This run uses the ASAP7 PDK with modified .lib files. The gates' delay, capacitance and power values were changed, so the results differ from those of the original ASAP7. The other PDK files (.lef, .gds, wire RC) are unchanged.

File: config.mk
export PLATFORM = asap7
export DESIGN_NAME = seq_word_comparator
export DESIGN_NICKNAME = d
export VERILOG_FILES = /design/src/rtl/cmp_pkg.sv /design/src/rtl/digit_cmp2.sv /design/src/rtl/seq_word_comparator.sv
export SDC_FILE = /design/constraint.sdc
export NUM_CORES = 1
export LEC_CHECK = 0
export ABC_CLOCK_PERIOD_IN_PS = 720
export BUFFER_PORTS_ARGS = -buffer_cell BUFx2_ASAP7_75t_R
export CORE_ASPECT_RATIO = 0.8
export CORE_UTILIZATION = 30
export CORNER = WC
export CTS_BUF_LIST = BUFx4_ASAP7_75t_R
export CTS_CLUSTER_SIZE = 24
export DETAILED_ROUTE_END_ITERATION = 7
export HOLD_SLACK_MARGIN = 12.0
export PLACE_DENSITY = 0.47
export SKIP_LAST_GASP = 1
export SLEW_MARGIN = 20
export SYNTH_ARGS = -nofsm -noshare
export SYNTH_HDL_FRONTEND = slang
export SYNTH_SLANG_ARGS = --single-unit
export WC_NLDM_LIB_FILES = /design/modified/asap7sc7p5t_AO_RVT_SS_nldm_211120.lib /design/modified/asap7sc7p5t_INVBUF_RVT_SS_nldm_220122.lib /design/modified/asap7sc7p5t_OA_RVT_SS_nldm_211120.lib /design/modified/asap7sc7p5t_SIMPLE_RVT_SS_nldm_211120.lib /design/modified/asap7sc7p5t_SEQ_RVT_SS_nldm_220123.lib
File: constraint.sdc
# times in ps, capacitances in fF
create_clock -name clk -period 720 [get_ports clk]
set_clock_uncertainty 5 [all_clocks]
set_input_delay 0 -clock clk [delete_from_list [all_inputs] [get_ports clk]]
set_output_delay 0 -clock clk [all_outputs]
set_load 2 [all_outputs]
File: src/rtl/cmp_pkg.sv
// Shared types for the sequential word comparator: FSM states and the
// per-digit compare result.
package cmp_pkg;

  typedef enum logic [1:0] {
    IDLE,
    SCAN,
    DONE
  } state_t;

  typedef enum logic [1:0] {
    CMP_EQ,
    CMP_GT1,
    CMP_GT2
  } cmp_res_t;

endpackage

File: src/rtl/digit_cmp2.sv
// Combinational unsigned compare of one 2-bit digit pair.
module digit_cmp2
  import cmp_pkg::*;
(
  input  logic [1:0] a,
  input  logic [1:0] b,
  output cmp_res_t   res
);

  always_comb begin
    if (a > b) begin
      res = CMP_GT1;
    end else if (a < b) begin
      res = CMP_GT2;
    end else begin
      res = CMP_EQ;
    end
  end

endmodule

File: src/rtl/seq_word_comparator.sv
// Multi-cycle unsigned magnitude comparator: scans one 2-bit digit per cycle,
// MSB digit first, stopping at the first difference; valid/ready on both sides.
module seq_word_comparator
  import cmp_pkg::*;
#(
  parameter int unsigned WIDTH = 16
) (
  input  logic                           clk,
  input  logic                           rst_n,
  input  logic                           in_valid,
  output logic                           in_ready,
  input  logic [WIDTH-1:0]               in1,
  input  logic [WIDTH-1:0]               in2,
  output logic                           out_valid,
  input  logic                           out_ready,
  output logic                           in1greater,
  output logic                           in2greater,
  output logic                           equal,
  output logic [$clog2(WIDTH/2+1)-1:0]   ndig,
  output logic                           busy
);

  localparam int unsigned DIGITS = WIDTH / 2;
  localparam int unsigned CntW   = $clog2(DIGITS + 1);
  localparam int unsigned IdxW   = (DIGITS > 1) ? $clog2(DIGITS) : 1;

  state_t            state_q;
  logic [WIDTH-1:0]  op1_q, op2_q;
  logic [IdxW-1:0]   idx_q;
  logic [CntW-1:0]   cnt_q;
  logic              gt1_q, gt2_q, eq_q;
  logic [CntW-1:0]   ndig_q;

  logic [1:0]        dig1, dig2;
  cmp_res_t          dig_res;

  // {idx, 0} is the LSB position of the selected digit.
  always_comb begin
    dig1 = op1_q[{idx_q, 1'b0} +: 2];
    dig2 = op2_q[{idx_q, 1'b0} +: 2];
  end

  digit_cmp2 u_digit_cmp2 (
    .a   (dig1),
    .b   (dig2),
    .res (dig_res)
  );

  always_ff @(posedge clk or negedge rst_n) begin
    if (!rst_n) begin
      state_q <= IDLE;
      op1_q   <= '0;
      op2_q   <= '0;
      idx_q   <= '0;
      cnt_q   <= '0;
      gt1_q   <= 1'b0;
      gt2_q   <= 1'b0;
      eq_q    <= 1'b0;
      ndig_q  <= '0;
    end else begin
      unique case (state_q)
        IDLE: begin
          if (in_valid) begin
            op1_q   <= in1;
            op2_q   <= in2;
            idx_q   <= IdxW'(DIGITS - 1);
            cnt_q   <= '0;
            state_q <= SCAN;
          end
        end
        SCAN: begin
          cnt_q <= cnt_q + 1'b1;
          unique case (dig_res)
            CMP_GT1: begin
              gt1_q   <= 1'b1;
              ndig_q  <= cnt_q + 1'b1;
              state_q <= DONE;
            end
            CMP_GT2: begin
              gt2_q   <= 1'b1;
              ndig_q  <= cnt_q + 1'b1;
              state_q <= DONE;
            end
            default: begin
              if (idx_q == '0) begin
                eq_q    <= 1'b1;
                ndig_q  <= CntW'(DIGITS);
                state_q <= DONE;
              end else begin
                idx_q <= idx_q - 1'b1;
              end
            end
          endcase
        end
        DONE: begin
          if (out_ready) begin
            gt1_q   <= 1'b0;
            gt2_q   <= 1'b0;
            eq_q    <= 1'b0;
            ndig_q  <= '0;
            state_q <= IDLE;
          end
        end
        default: state_q <= IDLE;
      endcase
    end
  end

  always_comb begin
    in_ready   = (state_q == IDLE);
    out_valid  = (state_q == DONE);
    busy       = (state_q == SCAN) || (state_q == DONE);
    in1greater = gt1_q;
    in2greater = gt2_q;
    equal      = eq_q;
    ndig       = ndig_q;
  end

endmodule

File: asap7_excerpts/config.mk
# Excerpt of asap7/config.mk
# A value set with ?= is a default, which the design's own settings replace.
export DONT_USE_CELLS          = *x1p*_ASAP7* *xp*_ASAP7*
export DONT_USE_CELLS          += SDF* ICG*
export PLACE_DENSITY ?= 0.60
export MIN_ROUTING_LAYER       ?= M2
export MIN_CLK_ROUTING_LAYER   ?= M4
export MAX_ROUTING_LAYER       ?= M7
File: asap7_excerpts/tech.lef
# Excerpt of asap7/lef/asap7_tech_1x_201209.lef
LAYER M1
  TYPE ROUTING ;
  DIRECTION VERTICAL ;
  PITCH 0.036 ;
  WIDTH 0.018 ;
END M1
LAYER M2
  TYPE ROUTING ;
  DIRECTION HORIZONTAL ;
  WIDTH 0.018 ;
  PITCH 0.045 0.036 ;
END M2
LAYER M3
  TYPE ROUTING ;
  DIRECTION VERTICAL ;
  PITCH 0.036 ;
  WIDTH 0.018 ;
END M3
LAYER M4
  TYPE ROUTING ;
  DIRECTION HORIZONTAL ;
  PITCH 0.048 ;
  WIDTH 0.024 ;
END M4
LAYER M5
  TYPE ROUTING ;
  DIRECTION VERTICAL ;
  PITCH 0.048 ;
  WIDTH 0.024 ;
END M5
LAYER M6
  TYPE ROUTING ;
  DIRECTION HORIZONTAL ;
  PITCH 0.064 ;
  WIDTH 0.032 ;
END M6
LAYER M7
  TYPE ROUTING ;
  DIRECTION VERTICAL ;
  PITCH 0.064 ;
  WIDTH 0.032 ;
  TYPE ROUTING ;
  DIRECTION VERTICAL ;
END M7
# Excerpt of asap7/lef/asap7sc7p5t_28_R_1x_220121a.lef
SITE asap7sc7p5t
  CLASS CORE ;
  SIZE 0.054 BY 0.270 ;
END asap7sc7p5t
File: asap7_excerpts/setRC.tcl
# Excerpt of asap7/setRC.tcl
# kohm/um and fF/um, for estimates until the routed wires are extracted.
set_layer_rc -layer M2 -resistance 4.62311E-02 -capacitance 1.84542E-01
set_layer_rc -layer M3 -resistance 3.63251E-02 -capacitance 1.53955E-01
set_layer_rc -layer M4 -resistance 2.03083E-02 -capacitance 1.89434E-01
set_layer_rc -layer M5 -resistance 1.93005E-02 -capacitance 1.71593E-01
set_layer_rc -layer M6 -resistance 1.18619E-02 -capacitance 1.76146E-01
set_layer_rc -layer M7 -resistance 1.25311E-02 -capacitance 1.47030E-01
set_wire_rc -signal -resistance 3.23151E-02 -capacitance 1.73323E-01
set_wire_rc -clock -resistance 5.13971E-02 -capacitance 1.44549E-01
File: asap7_excerpts/modified/cells.lib
/* modified .lib (not the original values) */
/* Excerpt of the modified library that the flow read. It holds, for a selection of cell families,
   the type with the most total area after synthesis of run 1. It also covers part of the worst
   setup path after synthesis of run 1. Some of that path's arcs have their delay table, with only
   the index points near the path's slews and loads. Of an arc's conditions, only those that set its
   delay on the path are kept. The other tables are samples, cut to their first index points. All
   files have the units and conditions of the first. Everything else is left out. */
/* /design/modified/asap7sc7p5t_AO_RVT_SS_nldm_211120.lib (modified) */
library (asap7sc7p5t_AO_RVT_SS_nldm_211120) {
  delay_model : table_lookup;
  capacitive_load_unit (1,ff);
  leakage_power_unit : "1pW";
  time_unit : "1ps";
  voltage_unit : "1V";
  nom_voltage : 0.63;
  lu_table_template (delay_template_7x7_x1) {
    variable_1 : input_net_transition;
    variable_2 : total_output_net_capacitance;
  }
  power_lut_template (power_template_7x7_x1) {
    variable_1 : input_transition_time;
    variable_2 : total_output_net_capacitance;
  }
  cell (AO21x1_ASAP7_75t_R) {
    area : 0.08748;
    leakage_power () {
      value : 1659.39;
    }
    pin (Y) {
      direction : output;
      function : "(A1 * A2) + (B)";
      internal_power () {
        related_pin : "B";
        when : "(!A1 * !A2)";
        rise_power (power_template_7x7_x1) {
          index_1 ("5, 10");
          index_2 ("0.72, 1.44, 2.88");
          values ( \
            "0.0677053, 0.0699263, 0.0716237", \
            "0.0657441, 0.0680511, 0.0699089" \
          );
        }
      }
    }
    pin (A1) {
      direction : input;
      capacitance : 0.401315;
    }
    pin (A2) {
      direction : input;
      capacitance : 0.412037;
    }
    pin (B) {
      direction : input;
      capacitance : 0.41273;
    }
  }
  cell (AO221x1_ASAP7_75t_R) {
    area : 0.1458;
    pin (Y) {
      direction : output;
      function : "(A1 * A2) + (B1 * B2) + (C)";
      timing () {
        related_pin : "A2";
        timing_sense : positive_unate;
        timing_type : combinational;
        when : "(A1 * !B1 * !B2 * !C)";
        cell_rise (delay_template_7x7_x1) {
          index_1 ("10, 20, 40, 80");
          index_2 ("0.72, 1.44");
          values ( \
            "47.2434, 54.4275", \
            "50.422, 57.6268", \
            "56.7953, 63.9805", \
            "68.3222, 75.6021" \
          );
        }
      }
    }
    pin (A1) {
      direction : input;
      capacitance : 0.340981;
    }
    pin (A2) {
      direction : input;
      capacitance : 0.315641;
    }
    pin (B1) {
      direction : input;
      capacitance : 0.377252;
    }
    pin (B2) {
      direction : input;
      capacitance : 0.351828;
    }
    pin (C) {
      direction : input;
      capacitance : 0.349358;
    }
  }
}
/* /design/modified/asap7sc7p5t_INVBUF_RVT_SS_nldm_220122.lib (modified) */
library (asap7sc7p5t_INVBUF_RVT_SS_nldm_211120) {
  lu_table_template (delay_template_7x7_x1) {
    variable_1 : input_net_transition;
    variable_2 : total_output_net_capacitance;
  }
  power_lut_template (power_template_7x7_x1) {
    variable_1 : input_transition_time;
    variable_2 : total_output_net_capacitance;
  }
  cell (BUFx2_ASAP7_75t_R) {
    area : 0.0729;
    leakage_power () {
      value : 1735.03;
    }
    pin (Y) {
      direction : output;
      function : "A";
      internal_power () {
        related_pin : "A";
        rise_power (power_template_7x7_x1) {
          index_1 ("5, 10");
          index_2 ("1.44, 2.88, 5.76");
          values ( \
            "0.172537, 0.180395, 0.186546", \
            "0.170152, 0.177747, 0.183963" \
          );
        }
      }
    }
    pin (A) {
      direction : input;
      capacitance : 0.420395;
    }
  }
  cell (BUFx6f_ASAP7_75t_R) {
    area : 0.1458;
    pin (Y) {
      direction : output;
      function : "A";
      timing () {
        related_pin : "A";
        timing_sense : positive_unate;
        timing_type : combinational;
        cell_fall (delay_template_7x7_x1) {
          index_1 ("20, 40, 80");
          index_2 ("2.88, 5.76");
          values ( \
            "27.944, 31.2267", \
            "34.6181, 37.9233", \
            "44.4461, 47.9998" \
          );
        }
      }
    }
    pin (A) {
      direction : input;
      capacitance : 0.928969;
    }
  }
  cell (INVx1_ASAP7_75t_R) {
    area : 0.04374;
    leakage_power () {
      value : 586.941;
    }
    pin (Y) {
      direction : output;
      function : "!A";
      timing () {
        related_pin : "A";
        timing_sense : negative_unate;
        timing_type : combinational;
        cell_rise (delay_template_7x7_x1) {
          index_1 ("5, 10, 20");
          index_2 ("0.72, 1.44, 2.88");
          values ( \
            "7.55138, 11.1137, 18.1478", \
            "8.89618, 12.4831, 19.5252", \
            "11.5596, 15.2219, 22.2799" \
          );
        }
      }
    }
    pin (A) {
      direction : input;
      capacitance : 0.54404;
    }
  }
}
/* /design/modified/asap7sc7p5t_OA_RVT_SS_nldm_211120.lib (modified) */
library (asap7sc7p5t_OA_RVT_SS_nldm_211120) {
  lu_table_template (delay_template_7x7_x1) {
    variable_1 : input_net_transition;
    variable_2 : total_output_net_capacitance;
  }
  cell (OA211x2_ASAP7_75t_R) {
    area : 0.11664;
    pin (Y) {
      direction : output;
      function : "(A1 * B * C) + (A2 * B * C)";
      timing () {
        related_pin : "C";
        timing_sense : positive_unate;
        timing_type : combinational;
        when : "(A1 * !A2 * B)";
        cell_fall (delay_template_7x7_x1) {
          index_1 ("5, 10, 20");
          index_2 ("2.88, 5.76");
          values ( \
            "75.7686, 88.2257", \
            "77.6695, 90.1498", \
            "81.8307, 94.3353" \
          );
        }
      }
    }
    pin (A1) {
      direction : input;
      capacitance : 0.475144;
    }
    pin (A2) {
      direction : input;
      capacitance : 0.505473;
    }
    pin (B) {
      direction : input;
      capacitance : 0.383189;
    }
    pin (C) {
      direction : input;
      capacitance : 0.393914;
    }
  }
  cell (OA22x2_ASAP7_75t_R) {
    area : 0.1458;
    leakage_power () {
      value : 2862.56;
    }
    pin (Y) {
      direction : output;
      function : "(A1 * B1) + (A1 * B2) + (A2 * B1) + (A2 * B2)";
      timing () {
        related_pin : "B2";
        timing_sense : positive_unate;
        timing_type : combinational;
        when : "(A1 * !A2 * !B1)";
        cell_fall (delay_template_7x7_x1) {
          index_1 ("5, 10, 20");
          index_2 ("1.44, 2.88, 5.76");
          values ( \
            "48.64, 55.5699, 66.7222", \
            "50.2699, 57.2004, 68.3529", \
            "53.7954, 60.7183, 71.8929" \
          );
        }
      }
    }
    pin (A1) {
      direction : input;
      capacitance : 0.530784;
    }
    pin (A2) {
      direction : input;
      capacitance : 0.570842;
    }
    pin (B1) {
      direction : input;
      capacitance : 0.483788;
    }
    pin (B2) {
      direction : input;
      capacitance : 0.539007;
    }
  }
}
/* /design/modified/asap7sc7p5t_SIMPLE_RVT_SS_nldm_211120.lib (modified) */
library (asap7sc7p5t_SIMPLE_RVT_SS_nldm_211120) {
  lu_table_template (delay_template_7x7_x1) {
    variable_1 : input_net_transition;
    variable_2 : total_output_net_capacitance;
  }
  cell (AND2x2_ASAP7_75t_R) {
    area : 0.08748;
    leakage_power () {
      value : 2890.83;
    }
    pin (Y) {
      direction : output;
      function : "(A * B)";
    }
    pin (A) {
      direction : input;
      capacitance : 0.304297;
    }
    pin (B) {
      direction : input;
      capacitance : 0.333464;
    }
  }
  cell (AND2x4_ASAP7_75t_R) {
    area : 0.1458;
    pin (Y) {
      direction : output;
      function : "(A * B)";
      timing () {
        related_pin : "B";
        timing_sense : positive_unate;
        timing_type : combinational;
        cell_fall (delay_template_7x7_x1) {
          index_1 ("5, 10, 20, 40");
          index_2 ("2.88, 5.76");
          values ( \
            "21.5465, 25.132", \
            "22.7677, 26.431", \
            "25.6113, 29.2627", \
            "31.2013, 34.7557" \
          );
        }
      }
    }
    pin (A) {
      direction : input;
      capacitance : 0.647913;
    }
    pin (B) {
      direction : input;
      capacitance : 0.622114;
    }
  }
  cell (NAND2x1_ASAP7_75t_R) {
    area : 0.08748;
    leakage_power () {
      value : 989.303;
    }
    pin (Y) {
      direction : output;
      function : "(!A) + (!B)";
      timing () {
        related_pin : "A";
        timing_sense : negative_unate;
        timing_type : combinational;
        cell_rise (delay_template_7x7_x1) {
          index_1 ("5, 10, 20");
          index_2 ("0.72, 1.44");
          values ( \
            "16.3039, 21.4736", \
            "18.0948, 23.3089", \
            "21.948, 27.1305" \
          );
        }
      }
    }
    pin (A) {
      direction : input;
      capacitance : 0.73067;
    }
    pin (B) {
      direction : input;
      capacitance : 0.730311;
    }
  }
  cell (NOR2x1_ASAP7_75t_R) {
    area : 0.08748;
    leakage_power () {
      value : 960.296;
    }
    pin (Y) {
      direction : output;
      function : "(!A * !B)";
      timing () {
        related_pin : "A";
        timing_sense : negative_unate;
        timing_type : combinational;
        cell_rise (delay_template_7x7_x1) {
          index_1 ("5, 10, 20");
          index_2 ("0.72, 1.44");
          values ( \
            "16.4547, 21.9419", \
            "18.3806, 23.9085", \
            "21.7146, 27.2837" \
          );
        }
      }
    }
    pin (A) {
      direction : input;
      capacitance : 0.73336;
    }
    pin (B) {
      direction : input;
      capacitance : 0.74541;
    }
  }
  cell (OR3x1_ASAP7_75t_R) {
    area : 0.08748;
    leakage_power () {
      value : 1009.46;
    }
    pin (Y) {
      direction : output;
      function : "(A) + (B) + (C)";
      timing () {
        related_pin : "A";
        timing_sense : positive_unate;
        timing_type : combinational;
        cell_rise (delay_template_7x7_x1) {
          index_1 ("5, 10, 20");
          index_2 ("0.72, 1.44");
          values ( \
            "18.0958, 22.68", \
            "19.7362, 24.3431", \
            "23.0078, 27.5902" \
          );
        }
      }
    }
    pin (A) {
      direction : input;
      capacitance : 0.389917;
    }
    pin (B) {
      direction : input;
      capacitance : 0.362741;
    }
    pin (C) {
      direction : input;
      capacitance : 0.363111;
    }
  }
  cell (TIEHIx1_ASAP7_75t_R) {
    area : 0.04374;
    leakage_power () {
      value : 0.733538;
    }
    pin (H) {
      direction : output;
      function : "1";
    }
  }
  cell (XOR2x2_ASAP7_75t_R) {
    area : 0.16038;
    leakage_power () {
      value : 2534.48;
    }
    pin (Y) {
      direction : output;
      function : "(A * !B) + (!A * B)";
      timing () {
        related_pin : "A";
        timing_sense : negative_unate;
        timing_type : combinational;
        when : "B";
        cell_rise (delay_template_7x7_x1) {
          index_1 ("40, 80, 160");
          index_2 ("1.44, 2.88");
          values ( \
            "43.4006, 47.8307", \
            "50.0173, 54.4442", \
            "59.2481, 63.6811" \
          );
        }
      }
    }
    pin (A) {
      direction : input;
      capacitance : 0.8642;
    }
    pin (B) {
      direction : input;
      capacitance : 0.919179;
    }
  }
}
/* /design/modified/asap7sc7p5t_SEQ_RVT_SS_nldm_220123.lib (modified) */
library (asap7sc7p5t_SEQ_RVT_SS_nldm_220123) {
  lu_table_template (delay_template_7x7) {
    variable_1 : input_net_transition;
    variable_2 : total_output_net_capacitance;
  }
  power_lut_template (passive_power_template_7x1) {
    variable_1 : input_transition_time;
  }
  cell (DFFASRHQNx1_ASAP7_75t_R) {
    area : 0.37908;
    leakage_power () {
      value : 2482.72;
    }
    pin (QN) {
      direction : output;
      function : "IQN";
      timing () {
        related_pin : "CLK";
        timing_sense : non_unate;
        timing_type : rising_edge;
        cell_fall (delay_template_7x7) {
          index_1 ("5, 10");
          index_2 ("1.44, 2.88");
          values ( \
            "71.7587, 83.1152", \
            "73.2413, 84.6" \
          );
        }
      }
    }
    pin (CLK) {
      direction : input;
      capacitance : 0.334166;
      internal_power () {
        when : "(!D * !RESETN * !SETN * !QN)";
        rise_power (passive_power_template_7x1) {
          index_1 ("5, 10, 20");
          values ( \
            "0.235617, 0.233873, 0.231109" \
          );
        }
      }
    }
    pin (D) {
      direction : input;
      capacitance : 0.406414;
    }
    pin (RESETN) {
      direction : input;
      capacitance : 0.542099;
    }
    pin (SETN) {
      direction : input;
      capacitance : 0.790336;
    }
    ff (IQN,IQNN) {
      clear : "!SETN";
      clocked_on : "CLK";
      next_state : "!D";
      preset : "!RESETN";
    }
  }
}
The following results are with the modified .lib, not the original.
-- Yosys cells after proc, flatten, opt, wreduce, memory -nomap -nowiden
Index checks and enable logic that the tools add are counted.
- $add $sub $neg: 2
- $lt $le $gt $ge: 2
- eq/ne operators: 12
- shifts and indexed selects: 2
- multiplexer cells: 25
- reductions and logical operators: 14
- operators with widths (cell ; number):
    16-bit by 5-bit variable part select with 2-bit output ; 2
    4-bit two-way mux ; 4
    4-bit case mux with 2 select lines ; 2
    2-bit two-way mux ; 6
    3-bit AND reduction ; 4
    3-bit two-way mux ; 3
    2-bit != test (second input constant) ; 4
    4-bit AND reduction ; 2
    2-bit by 1-bit != test with 1-bit output (second input constant) ; 3
    1-bit case mux with 2 select lines ; 3
    2-bit case mux with 3 select lines ; 1
    3-bit case mux with 2 select lines ; 1
    1-bit two-way mux ; 5
    4-bit by 1-bit adder with 4-bit output (second input constant) ; 1
    2-bit by 1-bit equality test with 1-bit output (second input constant) ; 2
    2-bit equality test (second input constant) ; 2
    2-bit AND reduction ; 2
    2-bit nonzero test ; 2
    3-bit zero test ; 1
    3-bit != test (second input constant) ; 1
    3-bit by 1-bit subtractor with 3-bit output (second input constant) ; 1
    2-bit > comparator ; 1
    2-bit zero test ; 1
    2-bit less-than comparator ; 1
    2 further kinds ; 2
- register bits after elaboration: 48
- input bits: 36
- logic and storage cells: 66

-- Depth between registers and ports, before layout
Gate-level depths: netlist of run 1.
- word-level depth: 8
- mapped depth: 10

-- Modules after synthesis
Synthesis of run 1 repeated with hierarchy kept, for this count alone.
- cell total of the unflattened synthesis: 306
- area total of the unflattened synthesis: 40.955 µm²
- modules (own cells, without submodules) (module ; instances ; cells an instance ; area an instance (µm²) ; seq. area each (µm²)):
    seq_word_comparator ; 1 ; 299 ; 40.314 ; 18.196
    digit_cmp2 ; 1 ; 7 ; 0.642 ; 0.000

-- Least setup slack after synthesis of run 1
OpenSTA, ideal clock, no wires.
- path type: register -> register
- from: register idx_q[0]
- to: register ndig_q[3], in the netlist ndig[3]
- setup time: 26.2 ps
- arrival time: 475.6 ps
- setup slack: 213.2 ps
- cell stages (with the launch flop): 10
- buffers on the path: 2
- clock period less this slack: 506.8 ps
- path through: DFFASRHQNx1 -> BUFx6f -> AND2x4 -> AO21x1 -> OA22x2 -> OA211x2 -> XOR2x2 -> AO32x1 -> AO221x1 -> BUFx3
- longest elaborated chain between the ends: 8
- ends and longest elaborated chain (item ; line ; RTL):
    start, declared ; seq_word_comparator.sv:29 ; logic [IdxW-1:0] idx_q;
    start signal, assigned ; seq_word_comparator.sv:66 ; idx_q <= IdxW'(DIGITS - 1);
    start signal, assigned ; seq_word_comparator.sv:90 ; idx_q <= idx_q - 1'b1;
    16-bit by 5-bit variable part select with 2-bit output (on tied branches) ; seq_word_comparator.sv:39, seq_word_comparator.sv:40 ;
    2-bit less-than comparator ; digit_cmp2.sv:13 ; end else if (a < b) begin
    2-bit two-way mux ; digit_cmp2.sv:13 ;
    2-bit two-way mux ; digit_cmp2.sv:11 ; if (a > b) begin
    2-bit equality test / 2-bit by 1-bit equality test with 1-bit output (equally long branches) ; seq_word_comparator.sv:73 ; unique case (dig_res)
    2-bit OR reduction (no source line) ; - ;
    3-bit != test (no source line) / 4-bit two-way mux (equally long branches) ; - ;
    3-bit AND reduction (no source line) / 4-bit case mux with 2 select lines (equally long branches) ; - ;
    end signal, assigned ; seq_word_comparator.sv:76 ; ndig_q <= cnt_q + 1'b1;
    end signal, assigned ; seq_word_comparator.sv:81 ; ndig_q <= cnt_q + 1'b1;
    end signal, assigned ; seq_word_comparator.sv:87 ; ndig_q <= CntW'(DIGITS);
    end, declared ; seq_word_comparator.sv:32 ; logic [CntW-1:0] ndig_q;
Parallel ways exist; a longest one is shown, timed or not.
A chain may end at the register's enable or synchronous reset.

-- Worst setup path in the final report of run 1
Same ends and word-level chain as after synthesis.

-- Use of the excerpt's cells after synthesis of run 1
- instances and area (cell ; number ; area of all instances (µm²)):
    DFFASRHQNx1 ; 48 ; 18.196
    AO21x1 ; 50 ; 4.374
    BUFx2 ; 48 ; 3.499
    NOR2x1 ; 36 ; 3.149
    AND2x2 ; 21 ; 1.837
    OA22x2 ; 6 ; 0.875
    INVx1 ; 16 ; 0.700
    NAND2x1 ; 8 ; 0.700
    XOR2x2 ; 4 ; 0.642
    OR3x1 ; 7 ; 0.612
    OA211x2 ; 3 ; 0.350
    AND2x4 ; 1 ; 0.146
    AO221x1 ; 1 ; 0.146
    BUFx6f ; 1 ; 0.146
    TIEHIx1 ; 1 ; 0.044
    other types (14) ; 41 ; 4.447
    total ; 292 ; 39.862

-- Worst setup path after synthesis of run 1, arc by arc
OpenSTA, ideal clock, no wires.
- path type: register -> register
- launch clock arrival: 0.0 ps
- arc by arc (cell ; pins ; edges ; slew at the input (ps) ; fanout ; output load (fF) ; cell delay (ps)):
    DFFASRHQNx1 ; CLK->QN ; rise->fall ; 0.0 ; 4 ; 2.14 ; 75.8
    BUFx6f ; A->Y ; fall->fall ; 41.8 ; 10 ; 3.74 ; 36.1
    AND2x4 ; B->Y ; fall->fall ; 14.1 ; 1 ; 0.41 ; 20.8
    AO21x1 ; B->Y ; fall->fall ; 7.5 ; 1 ; 0.53 ; 37.5
    OA22x2 ; B2->Y ; fall->fall ; 16.9 ; 1 ; 0.39 ; 47.6
    OA211x2 ; C->Y ; fall->fall ; 16.7 ; 5 ; 3.09 ; 81.4
    XOR2x2 ; A->Y ; fall->rise ; 40.5 ; 7 ; 2.72 ; 47.4
    AO32x1 ; A1->Y ; rise->rise ; 21.7 ; 4 ; 1.29 ; 51.2
    AO221x1 ; A2->Y ; rise->rise ; 36.4 ; 1 ; 0.49 ; 53.3
    BUFx3 ; A->Y ; rise->rise ; 22.6 ; 1 ; 0.41 ; 24.6
- arrival time: 475.6 ps
- required time: 688.8 ps
- setup slack: 213.2 ps

The following results are with the modified .lib, not the original.
==> qor.yml, run 1 <==
status:
  outcome: "finished clean"
route:
  ant_nets: 0
  drt_iter0_drc: 59
  via_count: 2912
  routed_wl_um: 780
  drc: 0
  dr.pass1.iters: 4
  routedWlPerCell_um: 1.51
  vias_per_cell: 5.64
yosys:
  syn-cell-area_um2: 39.9
  yosysWarningCount: 1
  synth.distinct_cells: 29
  synthFlopType: "DFFASRHQNx1"
  ys_seq_elements: 48
  async_flop_share_pct: 100
  synth_cells: 292
  seq_area_frac_synth_pct: 45.6
  synth_area_leaders: "DFFASRHQNx1 (46%), AO21x1 (11%), BUFx2 (8.8%)"
  synth.largest_area_cell: "DFFASRHQNx1"
  synth_top_area_share_pct: 45.6
  syn_avg_cell_area_um2: 0.137
global_routing:
  first_global_vias: 2840
  grt_pass1_wl_um: 1270
  grt_usage_pct: 5.41
  grt_overflow: 0
  grt_max_degree: 68
power_and_ir_drop:
  p_seq_share_pct: 36.5
  peakVddDrop_uv: 1270
  pwr-share-comb_pct: 54.9
  leakage_nw: 443
  clkPwrFrac_pct: 8.6
  p_sw_share_pct: 32.5
  p_per_area_nw_per_um2: 7010
  switching_power_mw: 0.118
  p_int_mw: 0.244
setup_path:
  worstPathRequired_ps: 771
  r2r-end: "ndig[3]"
  path_max_fanout: 22
  cp-end-kind: "flip-flop"
  reg2reg_slack_ps: 127
  r2r_cells: 7
  crit_arrival_ps: 644
  cp-start-kind: "flip-flop"
  timing.rr.start: "idx_q[0]"
  critPathKind: "reg -> reg"
placement:
  place.port_buffers: 45
  gp_congestion: 0.513
  postPlaceCellArea_um2: 43.5
  dp_hpwl_um: 519
sta:
  maxSlewViolCount: 0
  tightest_slew_ps: 180
  slew_headroom_pct: 43.7
  max_freq_mhz: 1690
  rsz0062_at_grt: "no"
  post-route-period-util_pct: 82.3
  setup_viol: 0
  hold_viol: 0
  tns_ps: 0
  period_needed_ps: 593
clocking:
  cts_tree: "built"
  htree_num_levels: 2
  clock_latency_ps: 78
  clk_pin_slew_ps: 33
  clk_path_buf_depth: 2
  clock_sinks: 48
  cts_buffers: 5
  cts_resized: 0
  ctsRootBufferMaster: "BUFx4"
cells_and_area:
  design_area_um2: 51.7
  final_nets: 478
  fillers: 729
  finalCoreUtilization_pct: 40.3
  antenna_cells: 0
  drive_gt1_share_pct: 47.3
  area_growth_pct: 29.7
die:
  coreArea_um2: 128
  die-area_um2: 183
  rows: 37
  ios: 46
  die_h_um: 12.3
  die_w_um: 14.9
  start_util_pct: 31.0
job:
  drv_cap: 0
worst_hold_path:
  hold_path.class: "in -> async"
==> layer usage <==
layer  track usage [%]  wire length (µm)  vias up
M4                2.11                46       30
M1                   -                 -     1182
M7                   0                 0        -
M6                   0                 0        0
M3                9.74               347       92
M5                1.79                25        0
M2                13.0               361     1608
==> how the worst max path moves through the flow <==
| stage | start | endpoint | slack (ps) | depth (start not counted) |
|---|---|---|---|---|
| after floorplan | idx_q[0] | ndig[3] | 213 | 9 |
| after CTS | idx_q[0] | ndig[3] | 121 | 7 |
| after global placement | idx_q[0] | ndig[3] | 135 | 7 |
| final | idx_q[0] | ndig[3] | 127 | 7 |
| after global routing | idx_q[0] | ndig[3] | 89 | 7 |
| after detailed placement | idx_q[0] | ndig[3] | 126 | 7 |
==> what timing repair did <==
item / 4_1_cts / 5_1_grt
endpoints found under the setup margin: 0 / 0
hold buffers: 101 / 2
setup buffers: 0 / 0
endpoints found under the hold margin: 86 / 2
==> state kept, by name, indices dropped and copies added, names as in the netlist <==
name,flops
in1greater,1
equal,1
cnt_q,4
op1_q,16
idx_q,3
state_q,2
ndig,4
in2greater,1
op2_q,16
==> cell type report <==
type | count | area (µm²) | area share [%]
timing repair buffer | 150 | 11.0 | 21.3
clock inverter | 1 | 0.0583 | 0.113
tie | 48 | 2.10 | 4.06
tap | 74 | 2.16 | 4.17
sequential | 48 | 18.2 | 35.2
inverter | 16 | 0.700 | 1.35
multi-input combinational | 173 | 16.8 | 32.6
clock buffer | 6 | 0.612 | 1.18
==> layout by cell type, fill, tap and decap left out, types with 2 or more instances in the layout <==
cell type	synthesis	layout
AO21x1	50	50
OR2x2	6	6
AO32x1	4	4
BUFx2	48	148
AND5x1	2	2
OAI21x1	3	3
INVx1	16	16
OA21x2	8	8
OR3x1	7	7
BUFx4	0	6
AND4x1	2	2
XNOR2x2	2	2
TIEHIx1	1	48
NOR2x1	36	36
DFFASRHQNx1	48	48
NAND2x1	8	8
AND2x2	21	21
OA211x2	3	3
OA22x2	6	6
AND3x1	4	4
XOR2x2	4	4
==> synth_stat cells (2+ instances only) <==
master and count:
NAND2x1 8, OR3x1 7, AND3x1 4, OR2x2 6
OA211x2 3, XOR2x2 4, BUFx2 48, OAI21x1 3
DFFASRHQNx1 48, INVx1 16, BUFx3 5, AND2x2 21
AND5x1 2, OA21x2 8, OA22x2 6, XNOR2x2 2
AO32x1 4, NOR2x1 36, AO21x1 50, AND4x1 2
==> stage by stage <==
step	hold WS [ps]	worst slack, ps	power [mW]	instances
after floorplan	-27.6	213	0.311	339
after global placement	38.9	135	0.299	406
after detailed placement	39.4	126	0.299	406
after CTS	-18.2	121	0.364	514
after global routing	20.5	88.8	0.379	516
final	15.2	127	0.362	516
==> cell families (layout without fill, tap and decap cells) <==
kind of cell              after synthesis  after routing  share of synthesized area, %
and+or+nand+nor                        87             87                          19.5
AOI/OAI and AO/OA                      80             80                          20.4
buffers and inverters                  70            173                          12.0
DFF                                    48             48                          45.6
xor gates and xnor gates                6              6                          2.41
other                                   1             48                         0.110
==> power by group through the flow <==
| stage | registers (mW) | logic [mW] | clock network [mW] |
|---|---|---|---|
| after floorplan | 0.127 | 0.184 | 0 |
| after global placement | 0.135 | 0.164 | 0 |
| after detailed placement | 0.134 | 0.165 | 0 |
| after CTS | 0.133 | 0.199 | 0.0324 |
| after global routing | 0.135 | 0.210 | 0.0340 |
| final | 0.132 | 0.199 | 0.0312 |
==> critical path, cell delays in order (launching register included) <==
cell and delay (ps):
DFFASRHQNx1 129, INVx1 75, AO21x1 59, OA22x2 50, OA211x2 84, XOR2x2 50, AO32x1 57, AO221x1 57
Note: power is estimated with default switching activity, not from simulation.
==> inputs of run 2 (changes only) <==
Settings changed: ABC_CLOCK_PERIOD_IN_PS 720 to 560.
Clock period 720 ps to 560 ps, I/O delays scaled along.
The following results are with the modified .lib, not the original.
==> run 2 against run 1 <==
- total power rose by 28%
- setup slack lost 97 ps
- hold slack gained 0.73 ps
- core utilization is essentially flat
- largest power group unchanged
- combinational power increased by 29%
- sequential power is 28% higher
- clock power is 18% higher
- via count is 1.4% lower
- fmax up 12%
- sequential cell count unchanged
- die area unchanged
==> qor.yml, run 2 (synthesized netlist as in run 1, its figures left out) <==
sta:
  max_freq_mhz: 1890
  maxSlewViolCount: 0
  rsz0062_at_grt: "no"
  hold_viol: 0
  tns_ps: 0
  fin_ws_ps: 29.8
  post-route-period-util_pct: 94.7
  period_needed_ps: 530
  setup_viol: 0
  slew_headroom_pct: 42.9
  tightest_slew_ps: 183
cells_and_area:
  drive_gt1_share_pct: 47.3
  largestRegisters: "op1_q: 16 flops, op2_q: 16 flops"
  mostFrequentLayoutCells: "BUFx2 (148), AO21x1 (50), DFFASRHQNx1 (48), TIEHIx1 (48), NOR2x1 (36)"
  fillers: 744
  final_nets: 480
  final_cells: 518
  antenna_cells: 0
  mostFrequentLayoutCell: "BUFx2"
  area_growth_pct: 29.8
setup_path:
  r2r_cells: 8
  crit_arrival_ps: 579
  cp-end-kind: "flip-flop"
  path_max_fanout: 12
  r2r-end: "ndig[3]"
  cp-start-kind: "flip-flop"
  reg2reg_slack_ps: 30
  timing.rr.start: "idx_q[0]"
  worstPathRequired_ps: 609
  critPathKind: "reg -> reg"
die:
  start_util_pct: 31.0
  rows: 37
  coreArea_um2: 128
  die-area_um2: 183
  ios: 46
  die_h_um: 12.3
  die_w_um: 14.9
clocking:
  clock_sinks: 48
  cts_tree: "built"
  cts_buffers: 5
  clock_latency_ps: 77
  htree_num_levels: 2
  ctsRootBufferMaster: "BUFx4"
  clk_path_buf_depth: 2
  clk_pin_slew_ps: 33
route:
  dr.pass1.iters: 4
  routedWlPerCell_um: 1.52
  routed_wl_um: 787
  drt_iter0_drc: 62
  vias_per_cell: 5.54
  ant_nets: 0
  drc: 0
  via_count: 2871
placement:
  place.port_buffers: 45
  dp_cells: 408
  dp_hpwl_um: 548
  gp_congestion: 0.516
  dpl_worst_slack_ps: 19.0
power_and_ir_drop:
  leakage_nw: 444
  p_per_area_nw_per_um2: 8950
  power_mw: 0.463
  peakVddDrop_uv: 2120
global_routing:
  grt_max_degree: 49
  grt_overflow: 0
  grt_usage_pct: 5.44
  grt_pass1_wl_um: 1300
  first_global_vias: 2908
job:
  drv_cap: 0
worst_hold_path:
  hold_path.class: "in -> async"
status:
  outcome: "finished clean"
-- run 2: cell count changes in the layout (fill, tap and decap cells not counted), sizes merged --
| cell | before | now |
|---|---|---|
| BUF | 156 | 157 |
| INV | 17 | 18 |
-- run 2: what timing repair did --
action                                 in CTS  in global routing
gates resized for setup                     0                  1
setup endpoints to repair                   0                  4
hold buffers                              101                  2
endpoints found under the hold margin      84                  1
setup buffers                               0                  0
-- run 2: per-stage QoR --
step	hold WS [ps]	area (µm²)	utilization, %
6_report	15.9	51.7	40.3
5_1_grt	24.3	51.7	40.3
4_1_cts	-17.0	51.6	40.2
3_5_place_dp	39.4	43.6	34.0
3_3_place_gp	38.9	43.6	34.0
2_1_floorplan	-27.6	41.9	-
-- run 2: how the worst max path moves through the flow --
stage	from	to	slack, ps	cells after the start
global route	idx_q[0]	ndig[3]	12	8
finish	idx_q[0]	ndig[3]	30	8
CTS	idx_q[0]	ndig[3]	14	7
detailed placement	idx_q[0]	ndig[3]	19	7
global placement	idx_q[0]	ndig[3]	30	7
floorplan	idx_q[0]	ndig[3]	53	9
-- run 2: layer usage --
metal,GRT usage (%),vias to the layer above,wire [µm]
M2,13.6,1567,374
M4,1.88,28,41
M6,0,0,0
M3,9.99,90,353
M5,1.21,0,18
M7,0,-,0
M1,-,1186,-
-- run 2: where the power goes --
group	leakage [nW]	switching, mW	internal [mW]
combinational	367	0.106	0.151
clock	8.18	0.0202	0.0165
sequential	69.0	0.0256	0.144
-- run 2: area by class of cell --
class	instances	area, µm²	area share (%)
multi-input cells	173	16.8	32.5
well taps	74	2.16	4.17
flip-flops and latches	48	18.2	35.2
clock buffers	5	0.510	0.986
clock inverters	2	0.0875	0.169
inverters	16	0.714	1.38
tie cells	48	2.10	4.06
repair buffers	152	11.1	21.5
-- run 2: critical path, cell delays in order (launching register included) --
cell and delay (ps):
DFFASRHQNx1 107, BUFx3 54, AND2x2 27, AO21x1 37
OR2x2 32, OA211x2 78, XOR2x2 50, AO32x1 58
AO221x1 57
==> inputs of run 3 (changes only) <==
Settings changed: RECOVER_POWER set to 100, TNS_END_PERCENT set to 10.
The following results are with the modified .lib, not the original.
==> run 3 against run 2 <==
- clock power barely moved
- count of clock-buffer cells in the layout unchanged
- first-iteration DRC count fell by 1.6%
- sequential cell count unchanged
- die area stayed put
- critical endpoint unchanged
- fmax hardly changed
- total power about the same
- final cell count is the same
- critical path type unchanged
- core utilization barely moved
- hold slack better by 11 ps
- combinational power about the same
==> qor.yml, run 3 (synthesized netlist as in run 1, its figures left out) <==
clocking:
  clock_latency_ps: 77
  clock_sinks: 48
  clk_pin_slew_ps: 33
  cts_buffers: 5
  cts_tree: "built"
  clk_path_buf_depth: 2
  htree_num_levels: 2
  postCtsSetupBuffers: 0
  ctsRootBufferMaster: "BUFx4"
global_routing:
  grt_pass1_wl_um: 1300
  first_global_vias: 2908
  grt_usage_pct: 5.44
  grt_max_degree: 49
  grt_overflow: 0
route:
  dr.pass1.iters: 4
  via_count: 2873
  drt_iter0_drc: 61
  vias_per_cell: 5.55
  ant_nets: 0
  drc: 0
  routedWlPerCell_um: 1.52
  routed_wl_um: 787
setup_path:
  reg2reg_slack_ps: 30
  crit_arrival_ps: 579
  crit_buf_inv: 1
  cp_cell_sequence: "BUFx3, AND2x2, AO21x1, OR2x2, OA211x2, XOR2x2, AO32x1, AO221x1"
  crit_path_top_delay_cell: "DFFASRHQNx1"
  max_stage_delay_ps: 107
  crit_family: "compound AO/OA/AOI/OAI gates"
  r2r_cells: 8
  cp-start-kind: "flip-flop"
  timing.rr.start: "idx_q[0]"
  path_max_fanout: 12
  cp-end-kind: "flip-flop"
  critPathKind: "reg -> reg"
  r2r-end: "ndig[3]"
  worstPathRequired_ps: 609
cells_and_area:
  largestRegisters: "op1_q: 16 flops, op2_q: 16 flops"
  final_nets: 480
  area_growth_pct: 29.7
  design_area_um2: 51.7
  antenna_cells: 0
  mostFrequentLayoutCell: "BUFx2"
  fillers: 745
  drive_gt1_share_pct: 47.3
  mostFrequentLayoutCells: "BUFx2 (151), AO21x1 (50), DFFASRHQNx1 (48), TIEHIx1 (48), NOR2x1 (36)"
  final_cells: 518
power_and_ir_drop:
  power_mw: 0.463
  p_per_area_nw_per_um2: 8960
  leakage_nw: 442
  peakVddDrop_uv: 2120
die:
  coreArea_um2: 128
  die-area_um2: 183
  start_util_pct: 31.0
  die_h_um: 12.3
  rows: 37
  ios: 46
  die_w_um: 14.9
sta:
  tns_ps: 0
  hold_viol: 0
  setup_viol: 0
  max_freq_mhz: 1890
  tightest_slew_ps: 265
  post-route-period-util_pct: 94.7
  slew_headroom_pct: 17.3
  hold_slack_ps: 27.0
  rsz0062_at_grt: "no"
  maxSlewViolCount: 0
  period_needed_ps: 530
placement:
  dp_cells: 408
  dp_hpwl_um: 548
  gp_congestion: 0.516
  postPlaceCellArea_um2: 43.6
  place.port_buffers: 45
worst_hold_path:
  hp-start: "in_valid"
  hold_end: "cnt_q[0]"
  hold_path.class: "in -> reg"
  min_path_cells: 5
job:
  drv_cap: 0
status:
  outcome: "finished clean"
==> run 3: worst max-delay path by stage <==
stage | startpoint | to | slack, ps | cells past startpoint
global placement | idx_q[0] | ndig[3] | 30 | 7
floorplan | idx_q[0] | ndig[3] | 53 | 9
global route | idx_q[0] | ndig[3] | 12 | 8
detailed placement | idx_q[0] | ndig[3] | 19 | 7
CTS | idx_q[0] | ndig[3] | 14 | 7
finish | idx_q[0] | ndig[3] | 30 | 8
==> run 3: power by group <==
| group | internal (mW) | switching (mW) | leakage (nW) |
|---|---|---|---|
| registers | 0.144 | 0.0256 | 69.0 |
| clock network | 0.0165 | 0.0202 | 8.18 |
| logic | 0.151 | 0.106 | 365 |
==> run 3: area by class of cell <==
| cell class | instances | area, µm² | share of cell area (%) |
|---|---|---|---|
| sequential | 48 | 18.2 | 35.2 |
| multi-input combinational | 173 | 16.8 | 32.6 |
| timing repair buffer | 152 | 11.1 | 21.5 |
| tap | 74 | 2.16 | 4.17 |
| tie | 48 | 2.10 | 4.06 |
| inverter | 16 | 0.714 | 1.38 |
| clock buffer | 5 | 0.510 | 0.987 |
| clock inverter | 2 | 0.0875 | 0.169 |
==> run 3: metrics by stage <==
stage | util (%) | worst slack [ps]
final | 40.3 | 29.9
after floorplan | - | 53.2
after global routing | 40.3 | 12.0
after global placement | 34.0 | 30.3
after CTS | 40.2 | 14.0
after detailed placement | 34.0 | 19.0
==> run 3: timing repair <==
action / in CTS / in global routing
endpoints found under the setup margin: 0 / 4
hold buffers: 101 / 2
hold endpoints to repair: 84 / 1
resized for setup: 0 / 1
==> run 3: per-layer routing <==
layer	GRT usage (%)	routed length [µm]
M2	13.6	375
M3	9.99	353
M4	1.88	41
M5	1.21	18
M6	0	0
M7	0	0
==> run 3: worst reg2reg max path, delay by kind of cell (launching register included) <==
kind / cells / stage delay [ps]
AO/OA/AOI/OAI: 4 / 231
XOR/XNOR: 1 / 50
buffers and inverters: 1 / 55
flip-flops: 1 / 107
AND/OR/NAND/NOR: 2 / 60
